## src/rtl/fft_real_loader.sv

```systemverilog
// Real-sample input stage: packs even/odd sample pairs into complex words and
// writes a 64-word frame into buffer port A. Define FFT_LOADER_BITREV_EN for bit-reversed addressing.
module fft_real_loader #(
    parameter int unsigned WIDTH = 32
) (
    input  logic                 Clk,
    input  logic                 Rst,
    input  logic                 In_Valid,
    output logic                 In_Ready,
    input  logic [WIDTH-1:0]     In_Data,
    input  logic                 In_Last,
    output logic                 Ram_En,
    output logic                 Ram_We,
    output logic [5:0]           Ram_Addr,
    output logic [2*WIDTH-1:0]   Ram_DI,
    output logic                 Frame_Done,
    input  logic                 Frame_Ack,
    output logic                 Frame_Err
);

    typedef enum logic [1:0] {
        LOAD_EVEN = 2'd0,
        LOAD_ODD  = 2'd1,
        WAIT_ACK  = 2'd2
    } state_t;

    state_t               state_q, state_d;
    logic [6:0]           s_q, s_d;
    logic [5:0]           p_q, p_d;
    logic [WIDTH-1:0]     hold_q, hold_d;
    logic                 wr_q, wr_d;
    logic [5:0]           addr_q, addr_d;
    logic [2*WIDTH-1:0]   di_q, di_d;
    logic                 done_q, done_d;
    logic                 err_q, err_d;
    logic                 ready;
    logic                 accept;

`ifdef FFT_LOADER_BITREV_EN
    function automatic logic [5:0] pair_addr(input logic [5:0] v);
        return {v[0], v[1], v[2], v[3], v[4], v[5]};
    endfunction
`else
    function automatic logic [5:0] pair_addr(input logic [5:0] v);
        return v;
    endfunction
`endif

    assign ready  = (state_q != WAIT_ACK);
    assign accept = In_Valid & ready;

    always_comb begin
        state_d = state_q;
        s_d     = s_q;
        p_d     = p_q;
        hold_d  = hold_q;
        wr_d    = 1'b0;
        addr_d  = addr_q;
        di_d    = di_q;
        done_d  = 1'b0;
        err_d   = err_q;

        // Framing check is independent of state; counting proceeds regardless.
        if (accept) begin
            s_d = s_q + 7'd1;
            if (In_Last != (s_q == 7'd127))
                err_d = 1'b1;
        end

        case (state_q)
            LOAD_EVEN: begin
                if (accept) begin
                    hold_d  = In_Data;
                    state_d = LOAD_ODD;
                end
            end
            LOAD_ODD: begin
                if (accept) begin
                    wr_d   = 1'b1;
                    addr_d = pair_addr(p_q);
                    di_d   = {hold_q, In_Data};
                    p_d    = p_q + 6'd1;
                    if (p_q == 6'd63) begin
                        done_d  = 1'b1;
                        state_d = WAIT_ACK;
                    end else begin
                        state_d = LOAD_EVEN;
                    end
                end
            end
            WAIT_ACK: begin
                if (Frame_Ack) begin
                    p_d     = '0;
                    s_d     = '0;
                    state_d = LOAD_EVEN;
                end
            end
            default: state_d = LOAD_EVEN;
        endcase
    end

    always_ff @(posedge Clk) begin
        if (Rst) begin
            state_q <= LOAD_EVEN;
            s_q     <= '0;
            p_q     <= '0;
            hold_q  <= '0;
            wr_q    <= 1'b0;
            addr_q  <= '0;
            di_q    <= '0;
            done_q  <= 1'b0;
            err_q   <= 1'b0;
        end else begin
            state_q <= state_d;
            s_q     <= s_d;
            p_q     <= p_d;
            hold_q  <= hold_d;
            wr_q    <= wr_d;
            addr_q  <= addr_d;
            di_q    <= di_d;
            done_q  <= done_d;
            err_q   <= err_d;
        end
    end

    // Outputs are forced to their reset values for every cycle Rst is high,
    // including the first one, before the registers have been cleared.
    assign In_Ready   = ready & ~Rst;
    assign Ram_En     = wr_q & ~Rst;
    assign Ram_We     = wr_q & ~Rst;
    assign Ram_Addr   = Rst ? '0 : addr_q;
    assign Ram_DI     = Rst ? '0 : di_q;
    assign Frame_Done = done_q & ~Rst;
    assign Frame_Err  = err_q & ~Rst;

endmodule

```

## config.mk

```make
export PLATFORM = asap7
export DESIGN_NAME = fft_real_loader
export DESIGN_NICKNAME = d
export VERILOG_FILES = /design/src/rtl/fft_real_loader.sv
export SDC_FILE = /design/constraint.sdc
export NUM_CORES = 1
export LEC_CHECK = 0
export ABC_AREA = 1
export BUFFER_PORTS_ARGS = -buffer_cell BUFx2_ASAP7_75t_R
export CAP_MARGIN = 20
export CORE_ASPECT_RATIO = 1.5
export CORE_MARGIN = 1.2
export CORE_UTILIZATION = 25
export CORNER = BC
export CTS_CLUSTER_SIZE = 20
export DETAILED_ROUTE_END_ITERATION = 12
export PLACE_DENSITY = 0.5
export SYNTH_ARGS = -nofsm -noshare
export SYNTH_HDL_FRONTEND = slang
export SYNTH_SLANG_ARGS = --single-unit
```

## constraint.sdc

```tcl
# times in ps, capacitances in fF
create_clock -name Clk -period 460 [get_ports Clk]
set_input_delay 46 -clock Clk [delete_from_list [all_inputs] [get_ports Clk]]
set_output_delay 46 -clock Clk [all_outputs]
set_load 0.5 [all_outputs]
```

==> results of run 1 <==
metrics by stage:
step	setup slack (ps)	util, %	cells	hold slack [ps]
final	150.4	31.84	781	7.352
after detailed placement	141.2	28.77	719	37.71
after global placement	140.9	28.77	719	37.50
after global routing	129.8	31.84	781	3.744
after floorplan	280.3	-	489	36.54
after CTS	147.7	31.84	781	4.084
layout make-up:
cell class / instances / area (µm²)
fill: 1286 / 194.1
sequential: 120 / 34.99
multi-input combinational: 314 / 33.08
timing repair buffer: 146 / 10.80
clock buffer: 28 / 6.269
tap: 152 / 4.432
inverter: 20 / 1.021
clock inverter: 1 / 0.07290
state kept, by name, indices dropped and copies added (netlist names):
| register | flops |
|---|---|
| addr_q | 6 |
| state_q | 2 |
| s_q | 7 |
| done_q | 1 |
| err_q | 1 |
| hold_q | 32 |
| p_q | 6 |
| wr_q | 1 |
| di_q | 64 |
power by group through the flow:
| stage | Sequential [µW] | Clock [µW] | Combinational (µW) |
|---|---|---|---|
| 6_report | 445 | 553 | 109 |
| 5_1_grt | 446 | 574 | 116 |
| 4_1_cts | 445 | 561 | 111 |
| 3_5_place_dp | 456 | 0 | 104 |
| 3_3_place_gp | 456 | 0 | 104 |
| 2_1_floorplan | 455 | 0 | 81.5 |
worst min path at each step:
stage                      startpoint                 endpoint  slack [ps]  cells past startpoint
floorplan           s_q[5]$_SDFF_PP0_        s_q[5]$_SDFF_PP0_          37                      1
global placement    s_q[5]$_SDFF_PP0_        s_q[5]$_SDFF_PP0_          37                      1
detailed placement  s_q[5]$_SDFF_PP0_        s_q[5]$_SDFF_PP0_          38                      1
CTS                         Frame_Ack  state_q[1]$_SDFFE_PP0P_           4                      3
global route                Frame_Ack  state_q[1]$_SDFFE_PP0P_           4                      3
finish                      Frame_Ack  state_q[1]$_SDFFE_PP0P_           7                      3
critical path, cell delays in order, from the launching register on:
cell      delay (ps)
DFFHQNx1          59
NAND3x2           76
NOR2x2           111
OA21x2            43
layout by cell type, fill, tap and decap left out:
master	Yosys	routed
BUFx2	11	144
DFFHQNx1	120	120
NOR2x1	89	89
OA21x2	66	66
NAND2x1	46	46
AOI21x1	43	43
OA22x2	38	38
BUFx10	0	16
INVx1	15	15
OAI21x1	7	7
BUFx12	0	6
INVx3	3	4
AND3x1	4	4
AO21x1	4	4
NOR2x2	3	3
AND2x2	3	3
BUFx24	0	3
OR2x2	2	2
NOR3x1	2	2
BUFx6f	10	2
NAND3x2	1	1
INVx2	1	1
NAND2x2	1	1
AOI211x1	1	1
INVx4	1	1
XNOR2x2	1	1
OR4x1	1	1
NAND3x1	1	1
AO31x2	1	1
BUFx4	0	1
BUFx4f	3	1
BUFx3	11	1
per-layer routing:
metal / vias to the layer above / share of wire (%)
M6: 0 / 0
M3: 179 / 50
M1: 1890 / -
M4: 76 / 5.8
M2: 2513 / 38
M5: 0 / 5.3
M7: - / 0
kinds of logic (layout without fill, tap and decap cells):
| logic type | count (synthesis) | after routing | share of synthesized area [%] |
|---|---|---|---|
| AO/OA/AOI/OAI | 160 | 160 | 25.96 |
| AND/OR/NAND/NOR | 153 | 153 | 19.34 |
| flip-flops | 120 | 120 | 48.15 |
| buffers and inverters | 55 | 195 | 6.320 |
| XOR/XNOR | 1 | 1 | 0.2207 |
==> qor.yml, run 1 <==
die:
  start_util_pct: 25.52
  dieArea_um2: 379.9
  rows: 76
  die_x_um: 16.32
  core_um2: 284.8
  io_pins: 112
  fp.dieH_um: 23.28
clock_tree:
  insertion_delay_ps: 63
  cts-resized-gates: 0
  clock_path_buffers: 2
  hold_buffers: 33
  cts_sinks: 120
  htreeDepth: 4
  clk_pin_slew_ps: 10
  root_buffer: "BUFx4"
  cts_tree: "done"
  cts_buffers: 17
  postCtsSetupRepairBufs: 0
run_status:
  status: "completed"
setup_path:
  critPathLaunchType: "register"
  r2r-start: "state_q[1]$_SDFFE_PP0P_"
  arrival_ps: 367
  endpoint: "di_q[61]$_SDFFE_PP0P_"
  r2r_cells: 3
  cp_max_fo: 72
  r2r-end: "di_q[61]$_SDFFE_PP0P_"
  end_kind: "register"
  worstSetupStartpoint: "state_q[1]$_SDFFE_PP0P_"
  critPathRequiredTime_ps: 517
  crit_type: "reg -> reg"
  r2r_slack_ps: 150
routing:
  firstDrtPassIters: 3
  first_iter_violations: 106
  routedWlPerCell_um: 1.923
  route.detailed.drc: 0
  vias: 4658
  antenna_left: 0
  dr_wl_m3_um: 757
  drt-total-wl_um: 1502
  wl_m4_um: 87
  viasPerCell: 5.964
  wl_m2_um: 577
logic_synthesis:
  syn_area_per_cell_um2: 0.1486
  ys_seq_elements: 120
  synth_top_area_share_pct: 48.15
  synth.most_common_cell: "DFFHQNx1"
  ys_top_cells_by_area: "DFFHQNx1, NOR2x1, OA21x2"
  synth.distinct_cells: 28
  syn_inst: 489
  synth_common_cells: "DFFHQNx1, NOR2x1, OA21x2"
  synth_top_area_cell: "DFFHQNx1"
  synth_async_sr_flop_share_pct: 0
  syn-num-nets: 526
  synth_ff_type: "DFFHQNx1"
  yosysSeqAreaShare_pct: 48.15
  yosysWarnings: 1
  synth_area_um2: 72.67
pwr:
  leakagePower_uw: 0.05559
  cell_internal_pwr_uw: 874.3
  clkPwrFrac_pct: 50.0
  seq_power_share_pct: 40.2
  ir_drop_mv: 2.570
  finalPower_uw: 1107
  swShare_pct: 21.02
  p_switching_uw: 232.7
  power_frac_comb_pct: 9.9
  cellPowerDensity_mw_per_mm2: 12210
place:
  dp_hpwl_um: 1032
  io_buffers: 111
  placed_cell_area_um2: 81.93
  gp_congestion: 0.4961
sta:
  timing.final.crit_share_pct: 67.30
  worstMarginPinSlew_ps: 204.9
  setup_violations: 0
  slew_headroom_pct: 35.96
  hold_violations: 0
  rsz0062_at_grt: "no"
  fin_skew_ps: 4.940
  fin_tns_setup_ps: 0
  max_freq_mhz: 3230
  maxSlewViolCount: 0
  layout_min_cycle_time_ps: 309.6
grt:
  m2_usage_pct: 9.574
  grt_max_degree: 73
  globalRoutem3Util_pct: 10.37
  grt_use_m4_pct: 1.795
  overflow: 0
  grt_pass1_vias: 4584
  grt.total_usage_pct: 4.953
  busiest_layer: "M3"
  grt_pass1_wl_um: 2335
worst_hold_path:
  hp-class: "in -> reg"
cells_and_area:
  antenna_cells: 0
  syn_to_final_growth_pct: 24.78
  layout-drive-gt1-share_pct: 47.06
  fin_nets: 656
  final_area_um2: 90.67
run:
  maxCapViolCount: 0
Note: power is estimated with default switching activity, not from simulation.
==> run 2, diff against run 1 <==
==> constraint.sdc (replaced) <==
# times in ps, capacitances in fF
create_clock -name Clk -period 290 [get_ports Clk]
set_input_delay 29 -clock Clk [delete_from_list [all_inputs] [get_ports Clk]]
set_output_delay 29 -clock Clk [all_outputs]
set_load 0.5 [all_outputs]
==> run 2 against run 1 <==
- clock skew is 0.93 ps lower
- final cell count is 6.4% higher
- critical path depth is 2 higher
- wire length is 3.5% higher
- sequential share of layout area is 1.3 points lower
- clock power is 42% higher
- global-route usage is 0.23 points higher
- count of clock-buffer cells in the layout is 1 higher
- die area stayed put
- combinational power is 69% higher
- register-to-register slack worse by 86 ps
- highest routed layer unchanged
==> qor.yml, run 2 (synthesis gave the netlist of run 1 again) <==
sta:
  rsz0062_at_grt: "no"
  hold_violations: 0
  worstMarginPinSlew_ps: 120.8
  maxSlewViolCount: 0
  setup_violations: 0
  max_freq_mhz: 4441
  fin_ws_ps: 64.81
  timing.final.crit_share_pct: 77.65
  slew_headroom_pct: 62.26
  fin_skew_ps: 4.012
  layout_min_cycle_time_ps: 225.2
  fin_tns_setup_ps: 0
worst_hold_path:
  min-delay-start: "In_Last"
  hold_end: "err_q$_SDFFE_PP0P_"
  hp-class: "in -> reg"
  hold_depth: 5
grt:
  grt.total_usage_pct: 5.182
  overflow: 0
  grt_max_degree: 39
  grt_pass1_vias: 4863
  grt_pass1_wl_um: 2453
setup_path:
  r2r_slack_ps: 65
  arrival_ps: 277
  r2r_cells: 5
  critPathLaunchType: "register"
  critPathRequiredTime_ps: 342
  r2r-end: "p_q[2]$_SDFFE_PP0P_"
  end_kind: "register"
  cp_max_fo: 20
  r2r-start: "state_q[1]$_SDFFE_PP0P_"
  crit_type: "reg -> reg"
clock_tree:
  insertion_delay_ps: 63
  htreeDepth: 4
  clock_path_buffers: 2
  cts-resized-gates: 0
  cts_buffers: 17
  cts_tree: "done"
  root_buffer: "BUFx4"
  clk_pin_slew_ps: 12
  cts_sinks: 120
pwr:
  ir_drop_mv: 3.573
  leakagePower_uw: 0.05747
  cellPowerDensity_mw_per_mm2: 17900
place:
  dp_cells: 729
  io_buffers: 111
  place_ws_ps: 61.52
  dp_hpwl_um: 1118
  gp_congestion: 0.5055
  placed_cell_area_um2: 82.92
cells_and_area:
  top_register: "di_q"
  antenna_cells: 0
  layout-drive-gt1-share_pct: 50.96
  instances_no_fill: 831
  reg.largest.list: "di_q x64, hold_q x32, s_q x7"
  layout_common_cells: "BUFx2, DFFHQNx1, NOR2x1"
  fin_nets: 703
  syn_to_final_growth_pct: 28.99
  largest_reg_flops: 64
  final_common_cell: "BUFx2"
  final_area_um2: 93.73
routing:
  viasPerCell: 5.901
  routedWlPerCell_um: 1.870
  firstDrtPassIters: 2
  vias: 4904
  antenna_left: 0
  first_iter_violations: 61
  drt-total-wl_um: 1554
  route.detailed.drc: 0
die:
  dieArea_um2: 379.9
  start_util_pct: 25.52
  fp.dieH_um: 23.28
  rows: 76
  io_pins: 112
  core_um2: 284.8
  die_x_um: 16.32
run:
  maxCapViolCount: 0
run_status:
  status: "completed"
[run 2: cell count changes in the layout (fill, tap and decap cells not counted), sizes merged]
cell / previous run / this run
BUF: 174 / 222
INV: 21 / 23
[run 2: layout make-up]
type / instances / area, µm²
multi-input cells: 314 / 33.08
fillers: 1343 / 191.0
repair buffers: 193 / 14.49
well taps: 152 / 4.432
inverters: 20 / 1.021
clock inverters: 3 / 0.2187
flip-flops and latches: 120 / 34.99
clock buffers: 29 / 5.497
[run 2: critical path, cell delays in order, from the launching register on]
cell      delay, ps
DFFHQNx1         59
NAND3x2          42
BUFx3            32
NAND2x1          34
AO21x1           27
NOR2x1            8
[run 2: per-layer routing]
layer  wire length [µm]  global-route usage (%)  vias up
M1                    -                       -     1987
M2                  594                   10.24     2643
M3                  776                   10.67      199
M4                  105                   2.044       75
M5                   78                   2.374        0
M6                    0                       0        0
M7                    0                       0        -
[run 2: worst max-delay path by stage]
stage | from | to | slack, ps | depth (start not counted)
5_1_grt | state_q[1]$_SDFFE_PP0P_ | p_q[2]$_SDFFE_PP0P_ | 52 | 5
3_5_place_dp | state_q[1]$_SDFFE_PP0P_ | done_q$_SDFF_PP0_ | 62 | 5
4_1_cts | state_q[1]$_SDFFE_PP0P_ | p_q[2]$_SDFFE_PP0P_ | 66 | 5
2_1_floorplan | state_q[1]$_SDFFE_PP0P_ | hold_q[4]$_SDFFE_PP0P_ | 137 | 6
3_3_place_gp | state_q[1]$_SDFFE_PP0P_ | done_q$_SDFF_PP0_ | 66 | 5
6_report | state_q[1]$_SDFFE_PP0P_ | p_q[2]$_SDFFE_PP0P_ | 65 | 5
[run 2: repair_timing]
item | 4_1_cts | 5_1_grt
endpoints found under the hold margin | 66 | 0
hold buffers | 70 | 0
setup buffers | 0 | 0
[run 2: power by group]
group	switching, µW	internal (µW)	total, µW	leakage (µW)
Combinational	86.6	97.1	184	0.0326
Sequential	24.9	681	706	0.0195
Clock	263	526	788	0.00530
[run 2: per-stage QoR]
step                hold slack (ps)  total power, µW  util [%]
finish                        4.997             1678     32.92
global route                  2.140             1726     32.92
CTS                          0.1397             1695     32.92
global placement              37.80            886.8     29.12
detailed placement            37.79            888.6     29.12
floorplan                     30.27            851.0         -
==> run 3, diff against run 2 <==
--- a/config.mk
+++ b/config.mk
@@ -5,7 +5,7 @@
 export SDC_FILE = /design/constraint.sdc
 export NUM_CORES = 1
 export LEC_CHECK = 0
-export ABC_AREA = 1
+export ABC_AREA = 0
 export BUFFER_PORTS_ARGS = -buffer_cell BUFx2_ASAP7_75t_R
 export CAP_MARGIN = 20
 export CORE_ASPECT_RATIO = 1.5
@@ -14,7 +14,7 @@
 export CORNER = BC
 export CTS_CLUSTER_SIZE = 20
 export DETAILED_ROUTE_END_ITERATION = 12
-export PLACE_DENSITY = 0.5
+export PLACE_DENSITY = 0.52
 export SYNTH_ARGS = -nofsm -noshare
 export SYNTH_HDL_FRONTEND = slang
 export SYNTH_SLANG_ARGS = --single-unit
==> constraint.sdc (replaced) <==
# times in ps, capacitances in fF
create_clock -name Clk -period 186 [get_ports Clk]
set_input_delay 18.6 -clock Clk [delete_from_list [all_inputs] [get_ports Clk]]
set_output_delay 18.6 -clock Clk [all_outputs]
set_load 0.5 [all_outputs]
==> run 3 against run 2 <==
- combinational power rose by 110%
- die area fell by 2.7%
- sequential cell count did not move
- sequential power rose by 59%
- non-clock buffer count rose by 75
- cell area rose by 4.5%
- hold slack got worse by 0.98 ps
- via count rose by 9.4%
- area after synthesis fell by 3.0%
- largest cell class unchanged
- synthesized cell count fell by 2.9%
==> qor.yml, run 3 <==
logic_synthesis:
  yosysSeqAreaShare_pct: 49.67
  synth.distinct_cells: 31
  synth_common_cells: "DFFHQNx1, NOR2x1, OA22x2"
  synth_top_area_share_pct: 49.67
  synth_top_area_cell: "DFFHQNx1"
  ys_seq_elements: 120
  synth_async_sr_flop_share_pct: 0
  syn_inst: 475
  synth_area_um2: 70.45
  yosysWarnings: 1
  synth.most_common_cell: "DFFHQNx1"
  syn-num-nets: 512
  syn_area_per_cell_um2: 0.1483
  synth_ff_type: "DFFHQNx1"
  ys_top_cells_by_area: "DFFHQNx1, OA22x2, NOR2x1"
grt:
  grt_max_degree: 37
  grt.total_usage_pct: 5.711
  grt_pass1_wl_um: 2655
  grt_pass1_vias: 5308
  overflow: 0
routing:
  viasPerCell: 6.070
  first_iter_violations: 91
  drt-total-wl_um: 1706
  firstDrtPassIters: 4
  antenna_left: 0
  route.detailed.drc: 0
  routedWlPerCell_um: 1.930
  vias: 5366
die:
  start_util_pct: 25.47
  core_um2: 276.7
  dieArea_um2: 369.8
  die_x_um: 16.11
  rows: 75
  fp.dieH_um: 22.96
  io_pins: 112
cells_and_area:
  syn_to_final_growth_pct: 38.99
  instances_no_fill: 884
  reg.largest.list: "di_q x64, hold_q x32, s_q x7"
  layout-drive-gt1-share_pct: 58.04
  fill_cells: 1249
  fin_util_pct: 35.39
  top_register: "di_q"
  largest_reg_flops: 64
  layout_common_cells: "BUFx2, DFFHQNx1, NOR2x1"
  fin_nets: 759
  final_common_cell: "BUFx2"
  antenna_cells: 0
run:
  maxCapViolCount: 0
setup_path:
  r2r_slack_ps: 6
  r2r-end: "di_q[19]$_SDFFE_PP0P_"
  r2r-start: "state_q[1]$_SDFFE_PP0P_"
  critPathLaunchType: "register"
  arrival_ps: 233
  end_kind: "register"
  critPathRequiredTime_ps: 239
  crit_type: "reg -> reg"
  r2r_cells: 6
  cp_max_fo: 25
clock_tree:
  clock_path_buffers: 2
  cts_sinks: 120
  root_buffer: "BUFx4"
  cts_tree: "done"
  htreeDepth: 4
  cts_buffers: 17
  insertion_delay_ps: 65
  clk_pin_slew_ps: 10
pwr:
  p_switching_uw: 608.0
  power_frac_comb_pct: 13.7
  leakagePower_uw: 0.06084
  finalPower_uw: 2789
  swShare_pct: 21.80
  cellPowerDensity_mw_per_mm2: 28480
  cell_internal_pwr_uw: 2181
  seq_power_share_pct: 40.0
  clkPwrFrac_pct: 46.4
  ir_drop_mv: 7.048
place:
  place_ws_ps: 10.08
  gp_congestion: 0.5251
  dp_cells: 716
  io_buffers: 111
  dp_hpwl_um: 1143
worst_hold_path:
  hold_end: "hold_q[6]$_SDFFE_PP0P_"
  min-delay-start: "In_Data[6]"
  hp-class: "in -> reg"
  hold_depth: 4
sta:
  fin_skew_ps: 5.624
  max_freq_mhz: 5557
  fin_tns_setup_ps: 0
  slew_headroom_pct: 80.20
  worstMarginPinSlew_ps: 63.35
  maxSlewViolCount: 0
  fin_ws_ps: 6.059
  hold_violations: 0
  layout_min_cycle_time_ps: 179.9
  rsz0062_at_grt: "yes"
  timing.final.crit_share_pct: 96.74
  setup_violations: 0
run_status:
  status: "completed"
-- run 3: cell types whose count changed in the layout (fill, tap and decap cells not counted), moves of 5 or more --
cell     previous run  this run
OA21x2             66         3
BUFx2             184       246
NAND2x1            46         3
AOI21x1            43         5
OA211x2             0        37
AO21x1              4        37
OA22x2             38        69
INVx1              15        41
NOR2x1             89        76
BUFx3               9        16
OR3x1               0         7
BUFx6f              4         9
-- run 3: logic make-up (layout without fill, tap and decap cells) --
family / Yosys count / in the layout / share of synthesized area (%)
and+or+nand+nor: 107 / 107 / 13.91
DFF: 120 / 120 / 49.67
AOI/OAI and AO/OA: 161 / 161 / 28.04
buffers and inverters: 84 / 343 / 7.699
xor gates and xnor gates: 3 / 3 / 0.6829
-- run 3: routing by layer --
metal / global-route usage, % / vias up / routed length, µm
M1: - / 2138 / -
M2: 11.45 / 2911 / 662
M3: 11.92 / 249 / 860
M4: 2.230 / 68 / 121
M5: 2.208 / 0 / 61
M6: 0 / 0 / 0
M7: 0 / - / 0
-- run 3: repair_timing --
item | 4_1_cts | 5_1_grt
endpoints found under the setup margin | 1 | 1
hold buffers | 121 | 12
gates cloned | 0 | 0
pin swaps | 0 | 0
gates resized for setup | 4 | 1
setup buffers | 3 | 1
endpoints found under the hold margin | 70 | 12
-- run 3: worst max path at each step --
stage / slack, ps / end / startpoint
2_1_floorplan: 19 / p_q[3]$_SDFFE_PP0P_ / state_q[1]$_SDFFE_PP0P_
3_3_place_gp: 14 / state_q[1]$_SDFFE_PP0P_ / state_q[0]$_SDFFE_PP0P_
3_5_place_dp: 10 / state_q[1]$_SDFFE_PP0P_ / state_q[0]$_SDFFE_PP0P_
4_1_cts: 0.5 / In_Ready / state_q[1]$_SDFFE_PP0P_
5_1_grt: -2 / In_Ready / state_q[1]$_SDFFE_PP0P_
6_report: 6 / di_q[19]$_SDFFE_PP0P_ / state_q[1]$_SDFFE_PP0P_
-- run 3: area by class of cell --
type,instances,area [µm²],share of cell area (%)
clock buffer,29,5.861,5.986
clock inverter,2,0.1458,0.1489
inverter,44,2.012,2.055
multi-input combinational,271,30.09,30.73
sequential,120,35.01,35.75
tap,150,4.374,4.467
timing repair buffer,268,20.43,20.86
-- run 3: worst max-delay path, cell delays in order, from the launching register on --
cell,delay (ps)
DFFHQNx1,40
BUFx3,16
AND2x4,18
AND3x1,26
BUFx3,29
OA22x2,23
BUFx2,12
-- run 3: power by group through the flow --
stage	logic [µW]	registers (µW)	clock network [µW]
floorplan	242	1140	0
global placement	311	1140	0
detailed placement	316	1140	0
CTS	378	1120	1310
global route	401	1120	1340
finish	381	1120	1290
-- run 3: through the flow --
| step | hold slack (ps) | instance area (µm²) |
|---|---|---|
| 4_1_cts | 0.04831 | 96.94 |
| 6_report | 4.014 | 97.92 |
| 3_5_place_dp | 35.93 | 81.75 |
| 2_1_floorplan | 23.87 | 70.45 |
| 5_1_grt | 0.03535 | 97.92 |
| 3_3_place_gp | 35.47 | 81.75 |
